$ cat src/rtl/conv_win_addr_gen.sv
// Layer-sweep address sequencer: walks oc, oy, ox, g, ky, kx and emits one input-buffer
// and weight address per kernel tap, tagged with neuron-end and plane-end strobes.
module conv_win_addr_gen #(
    parameter int unsigned IN_W   = 32,
    parameter int unsigned IN_H   = 32,
    parameter int unsigned K      = 5,
    parameter int unsigned OUT_W  = IN_W - K + 1,
    parameter int unsigned OUT_H  = IN_H - K + 1,
    parameter int unsigned CH_GRP = 1,
    parameter int unsigned OUT_CH = 8,
    parameter int unsigned ADDR_W = 16
) (
    input  logic              clk,
    input  logic              rst_n,
    input  logic              start,
    input  logic              in_ready,
    output logic              in_valid,
    output logic [ADDR_W-1:0] in_addr,
    output logic [ADDR_W-1:0] wgt_addr,
    output logic [7:0]        oc_idx,
    output logic              first_tap,
    output logic              last_tap,
    output logic              last_pix,
    output logic              busy,
    output logic              done
);

    localparam logic [ADDR_W-1:0] KLast     = ADDR_W'(K - 1);
    localparam logic [ADDR_W-1:0] GLast     = ADDR_W'(CH_GRP - 1);
    localparam logic [ADDR_W-1:0] OxLast    = ADDR_W'(OUT_W - 1);
    localparam logic [ADDR_W-1:0] OyLast    = ADDR_W'(OUT_H - 1);
    localparam logic [7:0]        OcLast    = 8'(OUT_CH - 1);
    localparam logic [ADDR_W-1:0] RowStep   = ADDR_W'(IN_W);
    localparam logic [ADDR_W-1:0] PlaneStep = ADDR_W'(IN_H * IN_W);
    localparam logic [ADDR_W-1:0] NeuronLen = ADDR_W'(CH_GRP * K * K);

    typedef enum logic [1:0] {StIdle, StRun, StDone} state_e;
    state_e state_q, state_d;

    logic [ADDR_W-1:0] kx_q, ky_q, g_q, ox_q, oy_q;
    logic [7:0]        oc_q;
    // Running partial products replace every multiply in the address equations.
    logic [ADDR_W-1:0] krow_q, nrow_q, plane_q, tap_q, wbase_q;

    logic xfer, kx_end, ky_end, g_end, ox_end, oy_end, oc_end;
    logic tap_end, row_end, pln_end, sweep_end;

    assign xfer      = (state_q == StRun) && in_ready;
    assign kx_end    = (kx_q == KLast);
    assign ky_end    = (ky_q == KLast);
    assign g_end     = (g_q == GLast);
    assign ox_end    = (ox_q == OxLast);
    assign oy_end    = (oy_q == OyLast);
    assign oc_end    = (oc_q == OcLast);
    assign tap_end   = kx_end && ky_end && g_end;
    assign row_end   = tap_end && ox_end;
    assign pln_end   = row_end && oy_end;
    assign sweep_end = pln_end && oc_end;

    always_ff @(posedge clk) begin
        if (!rst_n) begin
            state_q <= StIdle;
        end else begin
            state_q <= state_d;
        end
    end

    always_comb begin
        state_d = state_q;
        unique case (state_q)
            StIdle:  if (start) state_d = StRun;
            StRun:   if (xfer && sweep_end) state_d = StDone;
            StDone:  state_d = StIdle;
            default: state_d = StIdle;
        endcase
    end

    always_comb begin
        in_valid  = (state_q == StRun);
        busy      = (state_q == StRun);
        done      = (state_q == StDone);
        first_tap = in_valid && (g_q == '0) && (ky_q == '0) && (kx_q == '0);
        last_tap  = in_valid && tap_end;
        last_pix  = in_valid && tap_end && ox_end && oy_end;
        in_addr   = plane_q + nrow_q + krow_q + ox_q + kx_q;
        wgt_addr  = wbase_q + tap_q;
        oc_idx    = oc_q;
    end

    // Counters sit at zero outside RUN, so a sweep always begins at tap (0,0,0,0,0,0).
    always_ff @(posedge clk) begin
        if (!rst_n || state_q != StRun) begin
            kx_q    <= '0;
            ky_q    <= '0;
            g_q     <= '0;
            ox_q    <= '0;
            oy_q    <= '0;
            oc_q    <= '0;
            krow_q  <= '0;
            nrow_q  <= '0;
            plane_q <= '0;
            tap_q   <= '0;
            wbase_q <= '0;
        end else if (xfer) begin
            kx_q  <= kx_end ? '0 : kx_q + 1'b1;
            tap_q <= tap_end ? '0 : tap_q + 1'b1;
            if (kx_end) begin
                ky_q   <= ky_end ? '0 : ky_q + 1'b1;
                krow_q <= ky_end ? '0 : krow_q + RowStep;
            end
            if (kx_end && ky_end) begin
                g_q     <= g_end ? '0 : g_q + 1'b1;
                plane_q <= g_end ? '0 : plane_q + PlaneStep;
            end
            if (tap_end) begin
                ox_q <= ox_end ? '0 : ox_q + 1'b1;
            end
            if (row_end) begin
                oy_q   <= oy_end ? '0 : oy_q + 1'b1;
                nrow_q <= oy_end ? '0 : nrow_q + RowStep;
            end
            if (pln_end) begin
                oc_q    <= oc_end ? '0 : oc_q + 1'b1;
                wbase_q <= oc_end ? '0 : wbase_q + NeuronLen;
            end
        end
    end

endmodule

$ cat config.mk
export PLATFORM = ihp-sg13g2
export DESIGN_NAME = conv_win_addr_gen
export DESIGN_NICKNAME = d
export VERILOG_FILES = /design/src/rtl/conv_win_addr_gen.sv
export SDC_FILE = /design/constraint.sdc
export NUM_CORES = 1
export LEC_CHECK = 0
export ABC_AREA = 1
export BUFFER_PORTS_ARGS = -buffer_cell sg13g2_buf_1
export CAP_MARGIN = 40
export CORE_MARGIN = 18
export CORE_UTILIZATION = 55
export CTS_BUF_LIST = sg13g2_buf_8
export DETAILED_ROUTE_END_ITERATION = 7
export GPL_TIMING_DRIVEN = 0
export PLACE_DENSITY = 0.74
export SYNTH_ARGS = -nofsm -noshare
export SYNTH_HDL_FRONTEND = slang
export SYNTH_SLANG_ARGS = --single-unit
$ cat constraint.sdc
create_clock -name clk -period 2.8 [get_ports clk]
set_input_delay 0 -clock clk [delete_from_list [all_inputs] [get_ports clk]]
set_output_delay 0 -clock clk [all_outputs]
set_load 0.01 [all_outputs]
==> flow_summary.ini, run 1 <==
[place]
dp_cells = 1482
hpwlAfterDp_um = 24300
gp_congestion = 0.483
portBuffers = 49
dp_slack_ps = 185

[timing]
rsz0062_at_grt = false
skew_ps = 8.27
setup_slack_ps = 217
relSlewSlack_pct = 84.1
post-route-min-period_ps = 2580
hold_viol = 0
worst_slew_pin_slew_ps = 399
fmax_mhz = 387
drv_fanout = 1
finalSetupViolations = 0
slew_viol_final = 0
fin_tns_setup_ps = 0
fin_crit_sh_pct = 92.2

[grt]
grt_pass1_wl_um = 49800
overflow = 0
grt_max_degree = 17
antenna_found_initial = 0
grt_pass1_vias = 8263
track_usage_pct = 9.26

[yosys]
postSynthAreaPerCell_sq_um = 13.5
yosysSeqAreaShare_pct = 42.9
yosysUniqueCellTypes = 31
ys_seq_elements = 150
synth_area_sq_um = 17100
yosys_warnings = 1
synth_top_cell_area_share_pct = 42.9
synth_cells = 1268
ys_top_cells_by_area = dfrbpq_1 43%, nor2_1 8.2%, nand2_1 7.4%, nor3_1 6.7%, xnor2_1 5.3%
yosysTopAreaCell = dfrbpq_1

[route]
avgRoutedWirePerCell_um = 19.8
drc = 0
first_pass_iters = 7
metal4_length_um = 835
metal3_length_um = 13000
vias = 8295
top_layer_used = Metal4
wl_um = 30600
ant_nets = 0
drt-initial-drc-count = 431
via_per_inst = 5.37
drt-metal2-wl_um = 16700

[cts]
cts_tree = done
clockBufferDepth = 3
htreeDepth = 5
cts.sinks = 150
clkSlewWorstSetupHoldPaths_ps = 30
clk_latency_ps = 310
numCtsBuffers = 49
cts-root-buf = buf_8

[finish]
fill_cells = 1634
fin_nets = 1540
drive_above_1_share_pct = 9.39
area_delta_synth_final_pct = 16.4
final_cells = 1544
diodes = 0
final_util_pct = 65.2

[power_and_ir_drop]
p_leak_nw = 748
ir_drop_v = 0.00465
pwr_density_cell_nw_per_um2 = 250

[status]
violations = max-fanout violations
run_status = finished, violations left

[run]
maxCapViolCount = 0

[floorplan]
dieArea_sq_um = 45200
core_sq_um = 30600
fp.dieH_um = 213
fp.dieW_um = 213
fp-row-count = 46
pin_count = 50
taps = 0
initial_core_util_pct = 56.0

[worst_setup_path]
r2r_cells = 14
rr_startpoint = ox_q[7]
crit_end = state_q[0]
path_max_fanout = 8
arrival_ps = 2770
cp.required_ps = 2990
path_class = reg2reg
startpoint = ox_q[7]
end_kind = flop
r2r_slack_ps = 220
rr_endpoint = state_q[0]
start_kind = flop

[hold_path]
hp-class = in2reg
==> state kept, by name, indices dropped and copies added (netlist names), 8 cells and up <==
name / cells
g_q: 16
kx_q: 16
ky_q: 16
ox_q: 16
oy_q: 16
tap_q: 16
wbase_q: 16
krow_q: 11
nrow_q: 11
oc_idx: 8
==> final cells by class <==
type                       count  area, sq um  share of cell area [%]
multi-input combinational    915         8410                    42.2
sequential                   150         7350                    36.8
clock buffer                  49         1160                    5.79
tie                          150         1090                    5.45
inverter                     166          953                    4.77
timing repair buffer          69          521                    2.61
buffer                        35          426                    2.14
clock inverter                10         54.4                   0.273
==> power breakdown <==
| part | internal (W) | switching (W) | total [W] |
|---|---|---|---|
| Clock | 0.00129 | 0.000688 | 0.00198 |
| Combinational | 0.0000234 | 0.0000842 | 0.000108 |
| Sequential | 0.00291 | 0.00000109 | 0.00291 |
==> cells in the mapped netlist, drive strengths merged <==
master and n:
nor2 211, nand2 196, inv 166, dfrbpq 150
nor3 136, xnor2 62, a21oi 61, nand3 59
nor2b 49, buf 36, o21ai 28, nand2b 27
xor2 25, nor4 20, nand4 15, and2 14
and3 5, a22oi 4, or2 2, or4 1
tiehi 1
==> worst min path at each step <==
stage,startpoint,endpoint,slack (ps),cells after the start
6_report,in_ready,tap_q[0],70,6
5_1_grt,in_ready,tap_q[0],70,6
4_1_cts,in_ready,tap_q[0],70,6
3_5_place_dp,rst_n,state_q[0],210,3
3_3_place_gp,rst_n,state_q[0],210,3
2_1_floorplan,start,state_q[0],110,2
==> worst max-delay path, cell delays in order (launching register included) <==
cell	delay, ps
dfrbpq_1	170
buf_2	100
inv_1	60
nand4_1	100
nor3_1	110
nand3_1	120
nor4_2	220
nand4_1	230
nor3_1	240
a21oi_1	120
nand2_1	180
buf_1	150
buf_1	210
o21ai_1	80
dlygate4sd3_1	390
==> cells in the final DEF, fill, tap and decap left out, types with 3 or more instances in the layout <==
master and instances:
a21oi_1 61, xnor2_1 62, nor2b_2 10, buf_8 58
and3_1 5, nor4_2 3, nand3_1 59, and2_1 14
dfrbpq_1 150, nand4_1 15, inv_1 161, xor2_1 25
nor2b_1 39, o21ai_1 28, tiehi 150, nand2_1 173
buf_1 84, inv_2 9, nor2_2 18, nor3_2 9
nor2_1 193, inv_4 6, nor4_1 17, nand2b_1 27
buf_2 7, nand2_2 23, a22oi_1 4, nor3_1 127
==> logic make-up after synthesis <==
| kind of cell | after synthesis | share of synthesized area (%) |
|---|---|---|
| and+or+nand+nor | 735 | 36.7 |
| buffers and inverters | 202 | 8.09 |
| DFF | 150 | 42.9 |
| AOI/OAI and AO/OA | 93 | 4.96 |
| xor gates and xnor gates | 87 | 7.37 |
| other | 1 | 0.0423 |
==> per-stage QoR <==
stage | power, W | instance area, sq um | hold WS [ps]
after floorplan | 0.00299 | 18200 | 115
after global placement | 0.00302 | 18600 | 207
after detailed placement | 0.00303 | 18700 | 214
after CTS | 0.00501 | 19900 | 73.7
after global routing | 0.00512 | 20000 | 74.2
final | 0.00499 | 20000 | 73.2
==> layer usage <==
metal / vias up / GRT usage [%]
Metal5: - / 0
Metal4: 0 / 0
Metal3: 170 / 14.4
Metal2: 3565 / 23.6
Metal1: 4560 / -
==> what timing repair did <==
action | in CTS | in global routing
hold endpoints to repair | 1 | 0
setup buffers | 0 | 2
hold buffers | 2 | 0
gates resized for setup | 0 | 3
setup endpoints to repair | 0 | 7
(Power assumes the default switching activity.)
==> run 2, diff against run 1 <==
--- a/config.mk
+++ b/config.mk
@@ -14,6 +14,7 @@
 export DETAILED_ROUTE_END_ITERATION = 7
 export GPL_TIMING_DRIVEN = 0
 export PLACE_DENSITY = 0.74
+export SKIP_LAST_GASP = 1
 export SYNTH_ARGS = -nofsm -noshare
 export SYNTH_HDL_FRONTEND = slang
 export SYNTH_SLANG_ARGS = --single-unit
==> constraint.sdc (replaced) <==
create_clock -name clk -period 2.5 [get_ports clk]
set_input_delay 0 -clock clk [delete_from_list [all_inputs] [get_ports clk]]
set_output_delay 0 -clock clk [all_outputs]
set_load 0.01 [all_outputs]
==> run 2 against run 1 <==
Compared with the run above:
- the flow still finishes with violations (max-fanout violations)
- clock-buffer cell count is the same
- cell area grew 3.2%
- die area is the same
- register-to-register slack lost 170 ps
- sequential share of layout area shrank 1.1 points
- non-clock buffer count grew 60
- first-iteration DRC count grew 14%
- hold slack gained 6.6 ps
- via count grew 4.0%
- sequential cell count is the same
- utilization grew 2.1 points
- clock skew shrank 0.63 ps
- critical path type unchanged
- highest routed layer is now Metal5
==> flow_summary.ini, run 2 (synthesis results as in run 1) <==
[status]
run_status = finished, violations left
violations = max-fanout violations

[worst_setup_path]
crit_path_top_delay_cell = dfrbpq_1
rr_endpoint = oy_q[1]
end_kind = flop
cp.required_ps = 2660
path_cells = inv_2 -> nand4_1 -> nor2_2 -> nand3_1 -> nor2_2 -> nand2_2 -> nor2_2 -> buf_1 -> buf_1 -> buf_1 -> buf_1 -> buf_1 -> buf_1 -> buf_1 -> buf_1 -> buf_1 -> buf_1 -> buf_1 -> buf_1 -> buf_1 -> buf_1 -> nand3_1 -> a22oi_1
path_class = reg2reg
r2r_cells = 23
arrival_ps = 2620
rr_startpoint = kx_q[15]
crit_path_frequent_cell = buf_1
max_stage_delay_ps = 180
start_kind = flop
path_max_fanout = 4
r2r_slack_ps = 40

[timing]
rsz0062_at_grt = true
fin_crit_sh_pct = 98.2
fin_tns_setup_ps = 0
fmax_mhz = 407
finalSetupViolations = 0
slew_viol_final = 0
setup_slack_ps = 44.5
hold_viol = 0
timing.hold.ws_ps = 79.8
relSlewSlack_pct = 84.1
post-route-min-period_ps = 2460
drv_fanout = 1
worst_slew_pin_slew_ps = 399
skew_ps = 7.64

[cts]
clk_latency_ps = 300
htreeDepth = 5
clkSlewWorstSetupHoldPaths_ps = 30
cts_tree = done
clockBufferDepth = 3
cts.sinks = 150
numCtsBuffers = 49
cts-root-buf = buf_8

[hold_path]
hp-class = in2reg
hold_depth = 6
min_to = tap_q[0]
holdCritStartpoint = in_ready

[floorplan]
fp.dieW_um = 213
fp-row-count = 46
initial_core_util_pct = 56.0
fp.dieH_um = 213
core_sq_um = 30600
dieArea_sq_um = 45200
pin_count = 50
taps = 0

[place]
portBuffers = 49
hpwlAfterDp_um = 24300
gp_congestion = 0.483
dp_slack_ps = -115

[grt]
antenna_found_initial = 0
track_usage_pct = 9.26
grt_pass1_wl_um = 49800
overflow = 0
grt_pass1_vias = 8266
grt_max_degree = 17

[finish]
diodes = 0
final_common_cell = nor2_1
fill_cells = 1602
area_delta_synth_final_pct = 20.2
drive_above_1_share_pct = 12.1
layout_common_cells = 182 x nor2_1, 158 x inv_1, 156 x nand2_1
fin_nets = 1600

[power_and_ir_drop]
pwr_density_cell_nw_per_um2 = 271
p_leak_nw = 716
ir_drop_v = 0.00264

[route]
metal4_length_um = 1380
first_pass_iters = 5
via_per_inst = 5.38
drt-metal2-wl_um = 17200
wl_um = 31800
drc = 0
ant_nets = 0
metal3_length_um = 13300
avgRoutedWirePerCell_um = 19.8
drt-initial-drc-count = 490
vias = 8626

[run]
maxCapViolCount = 0
## run 2: changes by cell type in the layout (fill, tap and decap cells not counted), moves of 2 or more
cell	previous run	this run
and2_1	14	11
and2_2	0	3
buf_1	84	139
buf_4	2	6
buf_8	58	60
dfrbpq_1	150	144
dfrbpq_2	0	6
inv_1	161	158
inv_2	9	12
nand2_1	173	156
nand2_2	23	40
nor2_1	193	182
nor2_2	18	29
## run 2: how the worst max path moves through the flow
stage	start	to	slack, ps	cells past startpoint
2_1_floorplan	ky_q[12]	g_q[13]	530	20
3_3_place_gp	ox_q[0]	wbase_q[13]	100	18
3_5_place_dp	state_q[0]	kx_q[15]	-110	24
4_1_cts	state_q[0]	kx_q[15]	-20	24
5_1_grt	kx_q[9]	oy_q[1]	-110	23
6_report	kx_q[15]	oy_q[1]	40	23
## run 2: timing repair
item / in CTS / in global routing
pin swaps: 1 / 34
setup endpoints to repair: 8 / 37
endpoints found under the hold margin: 1 / 0
gates resized for setup: 2 / 53
hold buffers: 2 / 0
setup buffers: 1 / 63
## run 2: layer usage
layer / part of all wire (%) / track usage [%]
Metal2: 54 / 23.6
Metal4: 4.3 / 0
Metal3: 42 / 14.4
Metal5: 0.079 / 0
## run 2: layout make-up
cell class	instances	area [sq um]	share of cell area [%]
tie	150	1090	5.28
clock inverter	10	54.4	0.264
timing repair buffer	131	996	4.83
clock buffer	49	1160	5.61
sequential	150	7360	35.7
buffer	33	446	2.17
inverter	166	958	4.65
multi-input combinational	915	8550	41.5
## run 2: report_power, final
part | internal, W | switching, W
logic | 0.0000264 | 0.0000951
registers | 0.00325 | 0.00000122
clock network | 0.00144 | 0.000769
## run 2: worst max-delay path: cells and delay by family, from the launching register on
kind / cells / cell delay (ps)
flops: 1 / 180
buf+inv: 15 / 1070
compound gates: 1 / 130
simple gates: 7 / 920
## run 2: per-stage QoR
step | power (W) | instance area [sq um] | instances | utilization (%)
after CTS | 0.00561 | 19900 | 1543 | 65.1
after global placement | 0.00339 | 18600 | 1466 | 60.7
final | 0.00559 | 20600 | 1604 | 67.3
after floorplan | 0.00335 | 18200 | 1417 | -
after global routing | 0.00574 | 20600 | 1604 | 67.3
after detailed placement | 0.00340 | 18700 | 1482 | 61.0
==> run 3, diff against run 2 <==
--- a/config.mk
+++ b/config.mk
@@ -5,7 +5,6 @@
 export SDC_FILE = /design/constraint.sdc
 export NUM_CORES = 1
 export LEC_CHECK = 0
-export ABC_AREA = 1
 export BUFFER_PORTS_ARGS = -buffer_cell sg13g2_buf_1
 export CAP_MARGIN = 40
 export CORE_MARGIN = 18
==> run 3 against run 2 <==
Compared with the run above:
- cell area up 4.6%
- non-clock buffer count up 88
- hold slack worse by 58 ps
- utilization up 0.28 points
- synthesized area up 4.0%
- synthesized cell count down 6.4%
- sequential power about the same
- the flow finishes with violations (max-fanout violations, negative setup slack)
==> flow_summary.ini, run 3 <==
[worst_setup_path]
crit_path_frequent_cell = buf_2
max_stage_delay_ps = 230
critPathBufInv = 5
cp.required_ps = 2500
start_kind = flop
end_kind = output pin
path_max_fanout = 8
cp_top_family = buffers and inverters
arrival_ps = 2740
path_cells = buf_2 -> xnor2_1 -> xor2_1 -> xnor2_1 -> o21ai_1 -> a221oi_1 -> buf_2 -> buf_8 -> nor4_2 -> or4_1 -> a221oi_1 -> buf_1 -> nor2_2 -> and3_1 -> nor4_2 -> buf_2
r2r_slack_ps = 50
path_class = reg2out
crit_path_top_delay_cell = a221oi_1

[route]
metal4_length_um = 1030
first_pass_iters = 4
via_per_inst = 5.43
drt-initial-drc-count = 424
drt-metal2-wl_um = 18300
metal3_length_um = 13300
avgRoutedWirePerCell_um = 21.2
ant_nets = 0
vias = 8350
wl_um = 32600
drc = 0

[cts]
htreeDepth = 5
cts_tree = done
clk_latency_ps = 310
clkSlewWorstSetupHoldPaths_ps = 30
clockBufferDepth = 3
numCtsBuffers = 49
cts.sinks = 150
cts-root-buf = buf_8

[finish]
final_cells = 1539
fin_nets = 1535
drive_above_1_share_pct = 10.4
layout_common_cells = 200 x buf_1, 198 x nor2_1, 150 x tiehi
diodes = 0
final_common_cell = buf_1
area_delta_synth_final_pct = 20.8

[place]
dp_cells = 1411
hpwlAfterDp_um = 24000
gp_congestion = 0.492
portBuffers = 49

[yosys]
yosysUniqueCellTypes = 35
synth_simple_gate_area_share_pct = 26.0
synth_compound_area_share_pct = 6.39
synthMuxAreaShare_pct = 0.611
synthTopCellsByCount = 210 x nor2_1, 150 x dfrbpq_1, 149 x xnor2_1
synth_cells = 1187
ys_top_cells_by_area = dfrbpq_1 41%, xnor2_1 12%, nor2_1 8.5%, xor2_1 7.3%, nand2_1 4.8%
yosys_warnings = 1
synth_comb_area_leader = simple AND/OR/NAND/NOR gates
synth_area_sq_um = 17800
ys_seq_elements = 150
yosysSeqAreaShare_pct = 41.2
yosys_most_used_dff = dfrbpq_1
synth_top_cell_area_share_pct = 41.2
postSynthAreaPerCell_sq_um = 15.0
synth_most_common_cell = nor2_1
yosysTopAreaCell = dfrbpq_1
synthXorXnorAreaFrac_pct = 19.5

[status]
violations = max-fanout violations, negative setup slack
run_status = finished, violations left

[timing]
drv_fanout = 1
timing.hold.ws_ps = 22.0
worst_slew_pin_slew_ps = 401
fin_tns_setup_ps = -620
fmax_mhz = 365
relSlewSlack_pct = 84.0
slew_viol_final = 0
finalSetupViolations = 4
setup_slack_ps = -236
fin_crit_sh_pct = 109
rsz0062_at_grt = true
post-route-min-period_ps = 2740
skew_ps = 8.74
hold_viol = 0

[floorplan]
fp.dieW_um = 216
fp-row-count = 47
dieArea_sq_um = 46700
initial_core_util_pct = 55.9
fp.dieH_um = 216
pin_count = 50
core_sq_um = 31900
taps = 0

[grt]
track_usage_pct = 9.16
antenna_found_initial = 0
grt_pass1_vias = 8063
grt_max_degree = 17
grt_pass1_wl_um = 51500
overflow = 0

[power_and_ir_drop]
p_leak_nw = 749
ir_drop_v = 0.00553
pwr_density_cell_nw_per_um2 = 259
p_total_w = 0.00557

[hold_path]
hp-class = in2reg

[run]
maxCapViolCount = 0
[run 3: cell count changes after synthesis, moves of 21 or more]
cell     before  now
inv_1       151   29
nor3_1      127   15
xnor2_1      62  149
xor2_1       25   90
buf_1        19   75
nand2_1     174  118
nor2b_1      39    6
nand2_2      22    0
a21oi_1      61   40
[run 3: cells by family after synthesis]
kind of cell | Yosys count
other cells | 1
xor+xnor | 239
flops | 150
compound gates | 114
buf+inv | 137
mux | 6
simple gates | 540
[run 3: layer usage]
metal,vias to the layer above,track usage [%],part of all wire (%)
Metal5,-,0,0
Metal2,3655,24.6,56
Metal1,4505,-,-
Metal3,190,13.3,41
Metal4,0,0.0374,3.2
[run 3: layout make-up]
class                      instances  area [sq um]
buffer                            93           856
multi-input combinational        899          9570
fill                            1623         10300
clock buffer                      49          1160
timing repair buffer             159          1310
sequential                       150          7350
clock inverter                    10          54.4
tie                              150          1090
inverter                          29           158
[run 3: metrics by stage]
stage	setup slack (ps)	instance area (sq um)	utilization, %
floorplan	198	18900	-
global placement	-274	19300	60.4
detailed placement	-573	19500	61.0
CTS	-89.7	21200	66.3
global route	-460	21500	67.6
finish	-236	21500	67.6
[run 3: path summary, 6_finish.rpt]
check	startpoint	cells after the start	endpoint
worst max-delay path	ox_q[8]	16	in_addr[15]
worst min-delay path	in_ready	5	kx_q[3]
worst max register to register	ky_q[0]	15	wbase_q[15]
worst min register to register	g_q[15]	2	g_q[15]
[run 3: timing repair]
action,4_1_cts,5_1_grt
gates resized for setup,42,34
hold buffers,2,0
endpoints found under the setup margin,43,41
pin swaps,38,47
setup buffers,37,51
gates cloned,0,0
endpoints found under the hold margin,1,0
[run 3: power by group]
group,internal [W],switching (W),total (W)
sequential,0.00325,0.000000900,0.00325
combinational,0.0000187,0.0000736,0.0000924
clock,0.00144,0.000780,0.00223
total,0.00472,0.000855,0.00557
[run 3: worst reg2reg max path: stages, from the launching register on]
cell	delay [ps]
dfrbpq_1	210
nor4_1	230
and4_1	230
nand4_1	130
buf_4	120
buf_16	80
or4_1	200
buf_8	90
nor3_2	130
nand4_1	190
nor2_2	100
and3_2	170
nand4_1	150
or2_1	140
xor2_1	100
nor2_1	50
